===== src/rtl/ahb_apb_bridge_param.sv =====
// ---------------------------------------------------------------------------
// ahb_apb_bridge_param
//   AHB-Lite slave to APB4 master bridge. A slot field of HADDR selects one
//   PSEL line; PSTRB and PPROT are derived from the AHB control signals.
//   Unmapped slots, HSIZE > word and PSLVERR all return the two-cycle AHB
//   ERROR response (HREADYOUT low then high, HRESP high in both cycles).
//
//   Optional feature: define AHBAPB_TIMEOUT_EN to compile in an ACCESS-phase
//   timeout of TIMEOUT_CYCLES cycles. Without it, ACCESS waits for PREADY.
//
// Ports
//   HCLK, HRESET           clock, synchronous active-high reset
//   HSEL..HREADYIN         AHB-Lite slave inputs (address/control/data)
//   HREADYOUT, HRDATA,
//   HRESP                  AHB-Lite slave response
//   PSEL[NUM_SLOTS-1:0],
//   PADDR, PWRITE, PENABLE,
//   PWDATA, PSTRB, PPROT   APB4 master request
//   PRDATA, PREADY,
//   PSLVERR                APB4 completer response
// ---------------------------------------------------------------------------
module ahb_apb_bridge_param #(
   parameter int NUM_SLOTS      = 16,
   parameter int SLOT_LSB       = 24,
   parameter int SLOT_BITS      = 4,
   parameter int APB_AW         = 32,
   parameter int TIMEOUT_CYCLES = 255
) (
   input  logic                 HCLK,
   input  logic                 HRESET,
   input  logic                 HSEL,
   input  logic [31:0]          HADDR,
   input  logic                 HWRITE,
   input  logic [1:0]           HTRANS,
   input  logic [2:0]           HSIZE,
   input  logic [3:0]           HPROT,
   input  logic [31:0]          HWDATA,
   input  logic                 HREADYIN,
   output logic                 HREADYOUT,
   output logic [31:0]          HRDATA,
   output logic                 HRESP,
   output logic [NUM_SLOTS-1:0] PSEL,
   output logic [APB_AW-1:0]    PADDR,
   output logic                 PWRITE,
   output logic                 PENABLE,
   output logic [31:0]          PWDATA,
   output logic [3:0]           PSTRB,
   output logic [2:0]           PPROT,
   input  logic [31:0]          PRDATA,
   input  logic                 PREADY,
   input  logic                 PSLVERR
);

   typedef enum logic [2:0] {ST_IDLE, ST_SETUP, ST_ACCESS, ST_ERR1, ST_ERR2} state_t;

   localparam int SLOT_W1 = SLOT_BITS + 1;

   state_t                 state_q, state_d;
   logic [APB_AW-1:0]      paddr_q, paddr_d;
   logic [SLOT_BITS-1:0]   slot_q, slot_d;
   logic                   pwrite_q, pwrite_d;
   logic [3:0]             pstrb_q, pstrb_d;
   logic [2:0]             pprot_q, pprot_d;
   logic [31:0]            pwdata_q, pwdata_d;

   logic                   start;
   logic                   take;
   logic [SLOT_BITS-1:0]   req_slot;
   logic                   req_bad;

   // HPROT[3:2], HTRANS[0] and HADDR bits above the APB window carry no meaning here.
   logic unused_bits;
   assign unused_bits = ^{HPROT[3:2], HTRANS[0], HADDR};

   // Byte lanes for a write; reads never strobe.
   function automatic logic [3:0] strb_for(input logic wr, input logic [2:0] size,
                                           input logic [1:0] a);
      logic [3:0] s;
      s = 4'b0000;
      if (wr) begin
         case (size)
            3'd0:    s = 4'b0001 << a;
            3'd1:    s = a[1] ? 4'b1100 : 4'b0011;
            3'd2:    s = 4'b1111;
            default: s = 4'b0000;
         endcase
      end
      return s;
   endfunction

   assign start    = HSEL & HREADYIN & HTRANS[1];
   assign req_slot = HADDR[SLOT_LSB +: SLOT_BITS];
   assign req_bad  = ({1'b0, req_slot} >= SLOT_W1'(NUM_SLOTS)) || (HSIZE > 3'd2);

`ifdef AHBAPB_TIMEOUT_EN
   localparam int CNT_W = 16;
   logic [CNT_W-1:0] cnt_q, cnt_d;
   logic             timeout;

   // The stalled cycle that would bring the count to TIMEOUT_CYCLES is the
   // last ACCESS cycle; the bridge leaves for ERR1 on that edge.
   assign timeout = (state_q == ST_ACCESS) && !PREADY &&
                    (cnt_q >= CNT_W'(TIMEOUT_CYCLES - 1));

   always_comb begin
      cnt_d = cnt_q;
      if (state_q != ST_ACCESS)
         cnt_d = '0;
      else if (!PREADY)
         cnt_d = cnt_q + 1'b1;
   end
`else
   localparam int unused_timeout = TIMEOUT_CYCLES;
`endif

   // Next-state and request capture
   always_comb begin
      state_d  = state_q;
      paddr_d  = paddr_q;
      slot_d   = slot_q;
      pwrite_d = pwrite_q;
      pstrb_d  = pstrb_q;
      pprot_d  = pprot_q;
      pwdata_d = pwdata_q;
      take     = 1'b0;

      case (state_q)
         ST_IDLE: begin
            if (start) take = 1'b1;
         end
         ST_SETUP: begin
            state_d  = ST_ACCESS;
            pwdata_d = HWDATA;
         end
         ST_ACCESS: begin
            if (PREADY) begin
               if (PSLVERR)    state_d = ST_ERR1;
               else if (start) take    = 1'b1;
               else            state_d = ST_IDLE;
            end
`ifdef AHBAPB_TIMEOUT_EN
            else if (timeout) begin
               state_d = ST_ERR1;
            end
`endif
         end
         ST_ERR1: begin
            state_d = ST_ERR2;
         end
         ST_ERR2: begin
            if (start) take    = 1'b1;
            else       state_d = ST_IDLE;
         end
         default: state_d = ST_IDLE;
      endcase

      if (take) begin
         paddr_d  = HADDR[APB_AW-1:0];
         slot_d   = req_slot;
         pwrite_d = HWRITE;
         pstrb_d  = strb_for(HWRITE, HSIZE, HADDR[1:0]);
         pprot_d  = {~HPROT[0], 1'b0, HPROT[1]};
         state_d  = req_bad ? ST_ERR1 : ST_SETUP;
      end
   end

   always_ff @(posedge HCLK) begin
      if (HRESET) begin
         state_q  <= ST_IDLE;
         paddr_q  <= '0;
         slot_q   <= '0;
         pwrite_q <= 1'b0;
         pstrb_q  <= 4'b0000;
         pprot_q  <= 3'b000;
         pwdata_q <= '0;
      end else begin
         state_q  <= state_d;
         paddr_q  <= paddr_d;
         slot_q   <= slot_d;
         pwrite_q <= pwrite_d;
         pstrb_q  <= pstrb_d;
         pprot_q  <= pprot_d;
         pwdata_q <= pwdata_d;
      end
   end

`ifdef AHBAPB_TIMEOUT_EN
   always_ff @(posedge HCLK) begin
      if (HRESET) cnt_q <= '0;
      else        cnt_q <= cnt_d;
   end
`endif

   // Bus outputs decoded from state
   always_comb begin
      PSEL      = '0;
      PENABLE   = (state_q == ST_ACCESS);
      HRESP     = (state_q == ST_ERR1) || (state_q == ST_ERR2);
      HREADYOUT = 1'b1;
      // In SETUP the data phase is live on HWDATA, so it passes straight through.
      PWDATA    = (state_q == ST_SETUP) ? HWDATA : pwdata_q;

      case (state_q)
         ST_SETUP:  HREADYOUT = 1'b0;
         ST_ACCESS: HREADYOUT = PREADY & ~PSLVERR;
         ST_ERR1:   HREADYOUT = 1'b0;
         default:   HREADYOUT = 1'b1;
      endcase

      for (int i = 0; i < NUM_SLOTS; i++)
         PSEL[i] = ((state_q == ST_SETUP) || (state_q == ST_ACCESS)) &&
                   (slot_q == SLOT_BITS'(i));
   end

   assign PADDR  = paddr_q;
   assign PWRITE = pwrite_q;
   assign PSTRB  = pstrb_q;
   assign PPROT  = pprot_q;
   assign HRDATA = PRDATA;

endmodule


===== config.mk =====
export PLATFORM = ihp-sg13g2
export DESIGN_NAME = ahb_apb_bridge_param
export DESIGN_NICKNAME = d
export VERILOG_FILES = /design/src/rtl/ahb_apb_bridge_param.sv
export SDC_FILE = /design/constraint.sdc
export NUM_CORES = 1
export LEC_CHECK = 0
export BUFFER_PORTS_ARGS = -buffer_cell sg13g2_buf_4
export CORE_ASPECT_RATIO = 1.5
export CORE_UTILIZATION = 35
export DETAILED_ROUTE_END_ITERATION = 10
export REMOVE_ABC_BUFFERS = 1
export SYNTH_ARGS = -nofsm -noshare
export SYNTH_HDL_FRONTEND = slang
export SYNTH_SLANG_ARGS = --single-unit
export TNS_END_PERCENT = 20

===== constraint.sdc =====
create_clock -name HCLK -period 3 [get_ports HCLK]
set_input_delay 0.3 -clock HCLK [delete_from_list [all_inputs] [get_ports HCLK]]
set_output_delay 0.3 -clock HCLK [all_outputs]
set_load 0.01 [all_outputs]

### After elaboration in Yosys (flattened, before gate mapping)

Index checks and enable logic that the tools add are counted.

* register bits: 78
* input port bits: 112
* output and inout bits: 123
* logic and storage cells: 76

* $lt $le $gt $ge: 1
* equality and inequality tests: 23
* shift-type cells: 1
* mux-type cells: 15
* bitwise gates (word level): 5
* reduce and logical (&&, ||, !) cells: 24

Operators by type and width (number)
* $eq A4 B4 Y1 const B: 8
* $mux W32: 1
* $eq A4 B3 Y1 const B: 4
* $logic_and A1 B1 Y1: 16
* $pmux W3 S5: 1
* $mux W3: 4
* $pmux W4 S3: 1
* $eq A3 B2 Y1 const B: 3
* $eq A4 B2 Y1 const B: 2
* $mux W4: 2
* $eq A3 B1 Y1 const B: 2
* $logic_not A3 Y1: 2
* $eq A4 B1 Y1 const B: 1
* $logic_not A4 Y1: 1
* $pmux W1 S2: 2
* $reduce_or A2 Y1: 2
* $shl A1 B2 Y4 const A: 1
* $and A1 B1 Y1: 3
* $eq A3 B3 Y1 const B: 1
* $gt A3 B2 Y1 const B: 1
* $mux W1: 3
* $ne A3 B1 Y1 const B: 1
* $logic_or A1 B1 Y1: 2
* $mux W2: 1
* 3 further kinds: 4

### Depth between registers and ports, before layout

Gate-level depths: netlist of run 1.

* word-level depth: 8
* depth in mapped cells: 6
* gate-level depth less buffers: 4

### Least setup slack after synthesis of run 1

OpenSTA, ideal clock, no wires.

* kind: input-to-reg
* start point: input PSLVERR
* end point: register paddr_q[0] (netlist: PADDR[0])
* library setup time: 122 ps
* arrival time: 1014 ps
* required time: 2878 ps
* slack: 1864 ps
* cell stages on the path: 6
* buffers on the path: 2
* cells stage by stage: nand2b_2 o21ai_1 and2_1 buf_8 buf_16 mux2_1

* longest elaborated chain between the ends: 3

RTL lines
* from (decl): RTL line 51 `input logic PSLVERR`
* $mux W1: RTL line 137 `if (PSLVERR) state_d = ST_ERR1;`
* $mux W1: RTL line 136 `if (PREADY) begin`
* $pmux W1 S2: RTL line 127 `case (state_q)`
* to (signal assigned): RTL line 178 `paddr_q <= paddr_d;`
* to (decl): RTL line 59 `logic [APB_AW-1:0] paddr_q, paddr_d;`

Every way passes these cells.
A chain may end at the register's enable or synchronous reset.

### Worst setup path after layout of run 1

* start point: register state_q[1]
* end point: output PWDATA[26]

* longest elaborated chain between the ends: 2

RTL lines
* from (decl): RTL line 58 `state_t state_q, state_d;`
* from (signal assigned): RTL line 177 `state_q <= state_d;`
* $eq A3 B1 Y1: RTL line 201 `PWDATA = (state_q == ST_SETUP) ? HWDATA : pwdata_q;`
* $mux W32: RTL line 201
* to (decl): RTL line 46 `output logic [31:0] PWDATA,`

Every way passes these cells.

==> results of run 1 <==
==> critical path: stages, from the launching register on <==
cell and delay [ns]:
dfrbpq_1 0.23, nand2b_1 0.14, nor2_2 0.21, buf_1 0.23, buf_1 0.25, mux2_1 0.22
buf_4 0.09
==> placed cells by master (no fill, tap or decap) <==
master	synthesis	routed
buf_4	1	166
nor2b_1	110	110
dfrbpq_1	74	74
tiehi	1	74
mux2_1	67	67
buf_1	45	26
nor2_1	18	18
buf_16	3	16
inv_1	4	10
a21oi_1	7	7
nand2_1	6	6
nand2b_1	5	5
o21ai_1	4	4
and2_1	3	3
or2_1	3	3
mux2_2	3	3
nand3b_1	2	2
nor3_1	2	2
and3_1	2	2
nor2_2	1	1
xnor2_1	1	1
nand3_1	1	1
nand2b_2	1	1
and4_1	1	1
nand2_2	1	1
a221oi_1	1	1
tielo	1	1
buf_8	4	1
==> metrics by stage <==
step	cell area [sq um]	power (W)	util [%]	worst slack, ns	hold slack (ns)
floorplan	7000	0.00151	-	1.44	0.294
global placement	9590	0.00165	49.0	1.28	0.287
detailed placement	9590	0.00165	49.0	1.24	0.299
CTS	10400	0.00280	53.0	0.983	0.196
global route	10400	0.00286	53.0	0.877	0.195
finish	10400	0.00277	53.0	1.03	0.204
==> synth_stat cells, drive strengths merged <==
| library cell | instances |
|---|---|
| nor3 | 2 |
| inv | 4 |
| tiehi | 1 |
| nand3 | 1 |
| nor2b | 110 |
| tielo | 1 |
| and3 | 2 |
| and2 | 3 |
| a21oi | 7 |
| mux2 | 70 |
| dfrbpq | 74 |
| nand2 | 7 |
| o21ai | 4 |
| or2 | 3 |
| xnor2 | 1 |
| nand2b | 6 |
| buf | 53 |
| nand3b | 2 |
| nor2 | 19 |
| a221oi | 1 |
| and4 | 1 |
==> cell families after synthesis <==
kind of cell | after synthesis | share of synthesized area, %
AND/OR/NAND/NOR | 156 | 19.9
flip-flops | 74 | 51.5
multiplexers | 70 | 18.1
buffers and inverters | 57 | 8.43
AO/OA/AOI/OAI | 12 | 1.62
other | 2 | 0.206
XOR/XNOR | 1 | 0.206
==> metal layers <==
| metal | up-vias | GRT usage, % | routed length [um] |
|---|---|---|---|
| Metal1 | 1622 | - | - |
| Metal2 | 1255 | 16.4 | 8300 |
| Metal3 | 51 | 10.7 | 7040 |
| Metal4 | 26 | 0 | 122 |
| Metal5 | - | 0.891 | 555 |
==> sequential cells by signal (all words and copies together) (netlist names) <==
name / flops
PSTRB: 4
PADDR: 32
state_q: 3
pwdata_q: 32
PPROT: 2
PWRITE: 1
==> worst max path at each step <==
| stage | to | slack [ns] | cells after the start |
|---|---|---|---|
| 2_1_floorplan | PADDR[20] | 1.44 | 4 |
| 3_3_place_gp | PADDR[19] | 1.28 | 7 |
| 3_5_place_dp | PADDR[30] | 1.24 | 7 |
| 4_1_cts | PWDATA[14] | 0.98 | 6 |
| 5_1_grt | PWDATA[14] | 0.88 | 6 |
| 6_report | PWDATA[26] | 1.03 | 6 |
==> final cells by class <==
| type | instances | area [sq um] | share of cell area, % |
|---|---|---|---|
| Clock inverter | 6 | 32.7 | 0.315 |
| Tie cell | 75 | 544 | 5.25 |
| Multi-Input combinational cell | 239 | 2810 | 27.0 |
| Inverter | 4 | 21.8 | 0.210 |
| Clock buffer | 17 | 749 | 7.22 |
| Sequential cell | 74 | 3630 | 34.9 |
| Timing Repair Buffer | 192 | 2600 | 25.0 |
==> report_power, final <==
part	internal, W	total [W]	switching [W]
clock	0.000802	0.00113	0.000328
sequential	0.00138	0.00139	0.0000103
combinational	0.000158	0.000252	0.0000938
==> metrics.csv, run 1 <==
stage,metric,value,unit
die,die area,31500,sq um
cts,Clock Sinks,74,
die,io pins,235,
global_routing,grt total ovfl,0,
sta,RSZ-0062 raised after global routing,false,
yosys,Yosys top cell by area,dfrbpq_1,
sta,clk_skew,0.00357,ns
yosys,Yosys top cell area share,51.5,%
global_routing,vias in the first global route,3261,
route,Avg WL per Cell,26.4,um
die,Initial Util,35.9,%
layout,Non-Filler Instances,607,
cts,cts hold-fix bufs,0,
sta,Setup Viol. Count Final,0,
placed_design,DP HPWL,13500,um
route,total number of vias,2954,
die,row count,45,
placed_design,placed cell count,584,
route,DR DRC count,0,
die,# Taps,0,
layout,share of cells above drive strength 1,31.1,%
yosys,Synth Area per Inst,18.9,sq um
layout,Final #Nets,715,
route,Vias/cell,4.87,
worst_setup_path,crit end category,primary output,
sta,relative slew slack,90.7,%
route,first-pass detailed-route iteration total,4,
worst_hold_path,hold path start,PREADY,
worst_setup_path,worst-path fanout max,8,
layout,Syn-to-layout area delta,47.4,%
die,Die X,151,um
layout,number of diodes,0,
sta,final hold vios,0,
power_and_ir_drop,Leak,660,nW
run_status,status,finished with violations,
worst_hold_path,Worst Hold Path EP,state_q[0],
sta,Fmax,509,MHz
yosys,main area contributors after synthesis,"dfrbpq_1 (52%), mux2_1 (17%), nor2b_1 (14%)",
worst_setup_path,CP Class,flip-flop to primary output,
yosys,Ys Warns,1,
power_and_ir_drop,pwr dens,267,nW/um^2
yosys,Synth Instances,372,
route,1st-iter DRT viols,105,
cts,CTS root buf,buf_8,
global_routing,largest net degree at the start of global routing,17,
worst_setup_path,Critical Path Start,state_q[1],
power_and_ir_drop,peak supply drop,10.6,mV
die,core area,19600,sq um
sta,actual slew at the worst max-slew pin,0.232,ns
cts,clock transition at the registers of the reported paths,0.03,ns
sta,fin crit period,1.97,ns
sta,post-route clock period utilization,65.5,%
worst_setup_path,crit start category,flip-flop,
sta,TNS Setup,0,ns
yosys,number of distinct library cells after synthesis,28,
placed_design,PortBufs,166,
run,max cap viols,0,
cts,TritonCTS clock tree,built,
yosys,"Seq/Total Area, Yosys",51.5,%
cts,Max clock buf depth,2,
worst_hold_path,Worst Hold Depth,3,
worst_setup_path,reg2reg setup slack,1.38,ns
route,Detailed Route WL,16000,um
worst_setup_path,"Arr. time, crit path",1.67,ns
layout,fillcell total,1103,
yosys,synthesized area,7040,sq um
worst_hold_path,worst hold-check path type,input port to flip-flop,
route,Antenna Nets Post-Route,0,
cts,H-tree levels,4,
worst_setup_path,reg2reg start,state_q[2],
global_routing,first-pass GRT wire length,23200,um
cts,post-CTS setup buffers,0,
sta,max-fanout violation count,1,
placed_design,Routability Congestion,0.586,
run_status,failing checks,max-fanout violations,
worst_setup_path,r2r worst-path depth,6,
global_routing,initial antenna violation count,0,
sta,Final Slew Violations,0,
cts,"Clk Latency, worst-skew pair",0.29,ns
global_routing,gr usage total,6.89,%
die,die height,209,um
yosys,Synth Register Bits,74,
cts,CTS Buf Count,17,
cts,post-CTS resize count,0,
worst_setup_path,FF-to-FF End,PADDR[30],
worst_setup_path,Worst Path Required,2.70,ns
Note: power is estimated with default switching activity, not from simulation.
==> run 2: changes to the inputs <==
Settings changed: PLACE_DENSITY set to 0.67.
Clock period 3 ns to 1.6 ns, I/O delays scaled along.
==> run 2 against run 1 <==
Net effect:
- the flow still finishes with violations (max-fanout violations)
- clock skew rose by 0.0014 ns
- register-to-register slack got worse by 1.1 ns
- non-clock buffer count up 9
- clock-buffer cell count unchanged
- power up 88%
- critical path depth did not move
- flip-flop and latch count is the same
- sequential power increased by 87%
- final area increased by 1.3%
- critical path type unchanged
==> metrics.csv, run 2 (same netlist as run 1, synthesis figures left out) <==
stage,metric,value,unit
cts,CTS root buf,buf_8,
run_status,failing checks,max-fanout violations,
worst_setup_path,"delay-heaviest family, CP",buffers and inverters,
global_routing,gr usage total,6.90,%
run_status,status,finished with violations,
layout,Syn-to-layout area delta,49.4,%
global_routing,initial antenna violation count,0,
sta,max-fanout violation count,1,
global_routing,largest net degree at the start of global routing,17,
sta,RSZ-0062 raised after global routing,false,
die,core area,19600,sq um
worst_setup_path,"Arr. time, crit path",1.27,ns
die,die area,31500,sq um
route,Detailed Route WL,16000,um
layout,area of the multi-input gates,2810,sq um
layout,"most common cell after layout, fill and taps aside",buf_4,
worst_setup_path,Worst Path Required,1.44,ns
route,Antenna Nets Post-Route,0,
route,Avg WL per Cell,26.0,um
worst_setup_path,slowest CP cell,dfrbpq_1,
layout,share of cells above drive strength 1,32.0,%
worst_setup_path,Worst path max stage delay,0.23,ns
route,1st-iter DRT viols,149,
power_and_ir_drop,peak supply drop,14.8,mV
layout,final instance area,10500,sq um
route,DR DRC count,0,
cts,Max clock buf depth,2,
placed_design,DP HPWL,13500,um
worst_setup_path,sequence of cells on the critical path,"nand2b_1, nor2_2, buf_8, buf_2, mux2_1, buf_4",
route,first-pass detailed-route iteration total,4,
cts,H-tree levels,4,
die,die height,209,um
sta,Fmax,697,MHz
global_routing,first-pass GRT wire length,23600,um
worst_setup_path,crit path buf inv count,3,
sta,actual slew at the worst max-slew pin,0.228,ns
cts,"Clk Latency, worst-skew pair",0.29,ns
worst_setup_path,crit end category,primary output,
layout,number of diodes,0,
power_and_ir_drop,pwr dens,495,nW/um^2
sta,Final Slew Violations,0,
sta,relative slew slack,90.9,%
sta,fin crit period,1.43,ns
layout,Final #Nets,724,
worst_setup_path,crit start category,flip-flop,
global_routing,grt total ovfl,0,
route,total number of vias,2956,
die,row count,45,
sta,final hold vios,0,
cts,Clock Sinks,74,
cts,CTS Buf Count,17,
sta,clk_skew,0.00493,ns
route,Vias/cell,4.80,
placed_design,PortBufs,166,
global_routing,vias in the first global route,3324,
cts,TritonCTS clock tree,built,
worst_setup_path,worst-path fanout max,8,
die,io pins,235,
sta,post-route clock period utilization,89.7,%
die,Initial Util,35.9,%
run,max cap viols,0,
cts,clock transition at the registers of the reported paths,0.03,ns
layout,fillcell total,1101,
placed_design,Routability Congestion,0.591,
layout,most frequent cells in the layout,"buf_4 (166), nor2b_1 (109), dfrbpq_1 (74), tiehi (74), mux2_1 (67)",
worst_setup_path,CP Class,flip-flop to primary output,
sta,TNS Setup,0,ns
die,# Taps,0,
layout,Storage cell area,3630,sq um
worst_hold_path,worst hold-check path type,input port to flip-flop,
die,Die X,151,um
placed_design,area of placed instances,9690,sq um
sta,Setup Viol. Count Final,0,
power_and_ir_drop,Leak,651,nW
run 2: cell types whose count changed in the layout (fill, tap and decap cells not counted):
cell     before  now
nor2b_2       0    1
buf_1        26   28
buf_8         1    5
nor2b_1     110  109
buf_2         0    3
run 2: layout make-up:
class / instances / area share [%]
clock buffers: 17 / 7.13
clock inverters: 6 / 0.311
repair buffers: 201 / 26.0
inverters: 4 / 0.207
multi-input cells: 239 / 26.7
flip-flops and latches: 74 / 34.5
tie cells: 75 / 5.18
run 2: worst paths after layout:
kind,endpoint,startpoint,slack [ns],cells after the start
worst max register to register,PADDR[9],state_q[0],0.31,6
worst min register to register,PPROT[2],PPROT[2],0.30,2
worst max-delay path,PWDATA[19],state_q[1],0.17,6
worst min-delay path,state_q[0],PREADY,0.08,3
run 2: routing by layer:
layer,routed length [um],vias to the layer above,GRT usage (%)
Metal5,318,-,0.544
Metal3,7410,35,11.5
Metal1,-,1641,-
Metal4,91,20,0
Metal2,8220,1260,15.9
run 2: per-stage QoR:
stage | cells | util [%] | setup WS [ns] | power [W] | hold WS [ns]
2_1_floorplan | 392 | - | 0.176 | 0.00283 | 0.213
3_5_place_dp | 591 | 49.5 | 0.241 | 0.00311 | 0.296
6_report | 616 | 53.7 | 0.166 | 0.00521 | 0.0788
4_1_cts | 614 | 53.5 | 0.00814 | 0.00526 | 0.0510
3_3_place_gp | 591 | 49.5 | 0.273 | 0.00310 | 0.293
5_1_grt | 616 | 53.7 | 0.0417 | 0.00538 | 0.0549
run 2: worst register-to-register path: stages (launching register included):
cell	delay [ns]
dfrbpq_1	0.22
inv_1	0.07
and4_1	0.21
and2_1	0.26
buf_8	0.15
buf_8	0.09
mux2_1	0.16
run 2: what timing repair did:
item,in CTS,in global routing
pin swaps,0,1
gates resized for setup,2,2
hold buffers,0,0
endpoints found under the setup margin,16,26
setup buffers,0,2
run 2: report_power, final:
part	internal, W	switching (W)
Sequential	0.00258	0.0000199
Clock	0.00150	0.000613
Combinational	0.000308	0.000178
Total	0.00440	0.000812
==> run 3: changes to the inputs <==
Settings changed: BUFFER_PORTS_ARGS -buffer_cell sg13g2_buf_4 to unset, DONT_BUFFER_PORTS set to 1, PLACE_DENSITY 0.67 to unset.
==> run 3 against run 2 <==
Net effect:
- the run ends with negative hold slack, max-fanout violations unresolved
- register-to-register slack got worse by 0.06 ns
- hold slack got worse by 0.13 ns
- non-clock buffer count decreased by 181
- worst setup slack got worse by 0.057 ns
- critical endpoint is now PWDATA[12]
- critical path type unchanged
- largest cell class unchanged
- largest power group unchanged
==> metrics.csv, run 3 (same netlist as run 1, synthesis figures left out) <==
stage,metric,value,unit
layout,Storage cell area,3630,sq um
sta,Setup Viol. Count Final,0,
die,die area,31500,sq um
route,Detailed Route WL,14500,um
worst_setup_path,CP Class,flip-flop to primary output,
route,DR DRC count,0,
power_and_ir_drop,Sw Pwr,0.000774,W
placed_design,PortBufs,0,
route,Vias/cell,5.50,
power_and_ir_drop,combinational power share,5.2,%
route,Avg WL per Cell,33.3,um
worst_setup_path,crit path buf inv count,2,
placed_design,Routability Congestion,0.607,
global_routing,grt total ovfl,0,
sta,max-fanout violation count,1,
sta,Fmax,671,MHz
worst_setup_path,"Arr. time, crit path",1.33,ns
global_routing,vias in the first global route,2673,
die,row count,45,
sta,TNS Setup,0,ns
power_and_ir_drop,peak supply drop,22.1,mV
global_routing,initial antenna violation count,0,
route,first-pass detailed-route iteration total,4,
cts,"Clk Latency, worst-skew pair",0.30,ns
die,Initial Util,35.9,%
die,io pins,235,
power_and_ir_drop,Clock power frac,42.6,%
layout,most frequent cells in the layout,"nor2b_1 (110), dfrbpq_1 (74), tiehi (74), mux2_1 (67), nor2_1 (18)",
worst_setup_path,Worst path max stage delay,0.23,ns
layout,Final #Nets,543,
layout,number of diodes,0,
route,Antenna Nets Post-Route,0,
sta,post-route clock period utilization,93.2,%
run_status,failing checks,"negative hold slack, max-fanout violations",
power_and_ir_drop,Sw Ratio,15.5,%
layout,area of the multi-input gates,2810,sq um
worst_setup_path,"delay-heaviest family, CP",buffers and inverters,
die,core area,19600,sq um
cts,clock transition at the registers of the reported paths,0.03,ns
worst_setup_path,crit start category,flip-flop,
cts,TritonCTS clock tree,built,
worst_setup_path,crit end category,primary output,
sta,relative slew slack,90.4,%
sta,clk_skew,0.0106,ns
layout,fillcell total,1181,
cts,Max clock buf depth,2,
worst_setup_path,sequence of cells on the critical path,"nand2b_1, nor2_2, buf_4, buf_2, mux2_1",
layout,"most common cell after layout, fill and taps aside",nor2b_1,
route,total number of vias,2392,
power_and_ir_drop,Leak,772,nW
power_and_ir_drop,overall power,0.00500,W
layout,Syn-to-layout area delta,13.6,%
power_and_ir_drop,share of power burned in registers,52.3,%
global_routing,gr usage total,6.14,%
worst_setup_path,reg2reg setup slack,0.25,ns
sta,actual slew at the worst max-slew pin,0.240,ns
sta,RSZ-0062 raised after global routing,false,
placed_design,DP HPWL,11200,um
die,Die X,151,um
global_routing,largest net degree at the start of global routing,77,
run,max cap viols,0,
worst_setup_path,worst-path fanout max,8,
sta,final hold vios,1,
cts,Clock Sinks,74,
die,die height,209,um
global_routing,first-pass GRT wire length,20200,um
cts,CTS Buf Count,17,
worst_setup_path,Worst Path Required,1.44,ns
sta,fin crit period,1.49,ns
sta,Final Slew Violations,0,
layout,share of cells above drive strength 1,6.90,%
sta,hold_ws,-0.0462,ns
worst_hold_path,worst hold-check path type,input port to flip-flop,
worst_setup_path,slowest CP cell,mux2_1,
cts,H-tree levels,4,
cts,CTS root buf,buf_8,
die,# Taps,0,
power_and_ir_drop,internal power,0.00423,W
power_and_ir_drop,pwr dens,626,nW/um^2
route,1st-iter DRT viols,59,
run_status,status,finished with violations,
==> run 3: cell count changes in the layout (fill, tap and decap cells not counted) <==
cell	change
dlygate4sd3_1	+3
nor2b_1	+1
buf_4	-163
buf_8	-3
buf_1	-18
nor2b_2	-1
==> run 3: cell type report <==
class,instances,share of cell area [%]
Clock inverter,6,0.409
Tie cell,75,6.81
Inverter,4,0.272
Timing Repair Buffer,20,2.70
Multi-Input combinational cell,239,35.1
Clock buffer,17,9.37
Sequential cell,74,45.3
==> run 3: path summary, 6_finish.rpt <==
check,startpoint,endpoint,cells after the start
setup / recovery,state_q[1],PWDATA[12],5
hold / removal,HRESET,pwdata_q[12],1
setup reg to reg,state_q[0],state_q[0],5
hold reg to reg,PPROT[2],PPROT[2],2
==> run 3: timing repair <==
item	4_1_cts	5_1_grt
resized for setup	1	2
pin swaps	0	1
hold endpoints to repair	33	0
setup buffers	0	3
hold buffers	3	0
setup endpoints to repair	8	16
==> run 3: stage by stage <==
step / setup slack (ns) / cell area [sq um] / util [%] / cells
floorplan: 0.176 / 7000 / - / 392
global placement: 0.265 / 7090 / 36.2 / 401
detailed placement: 0.247 / 7090 / 36.2 / 401
CTS: 0.0166 / 7930 / 40.4 / 427
global route: 0.00638 / 7990 / 40.8 / 435
finish: 0.109 / 7990 / 40.8 / 435
==> run 3: power groups by stage <==
stage	combinational, W	clock [W]	sequential, W
floorplan	0.000206	0	0.00263
global placement	0.000236	0	0.00264
detailed placement	0.000240	0	0.00264
CTS	0.000253	0.00219	0.00262
global route	0.000284	0.00227	0.00262
finish	0.000259	0.00213	0.00262
==> run 3: per-layer routing <==
metal	vias to the layer above	global-route usage (%)	routed length (um)
Metal4	26	0	53
Metal5	-	0.891	555
Metal2	1057	13.8	7320
Metal1	1275	-	-
Metal3	34	10.1	6570
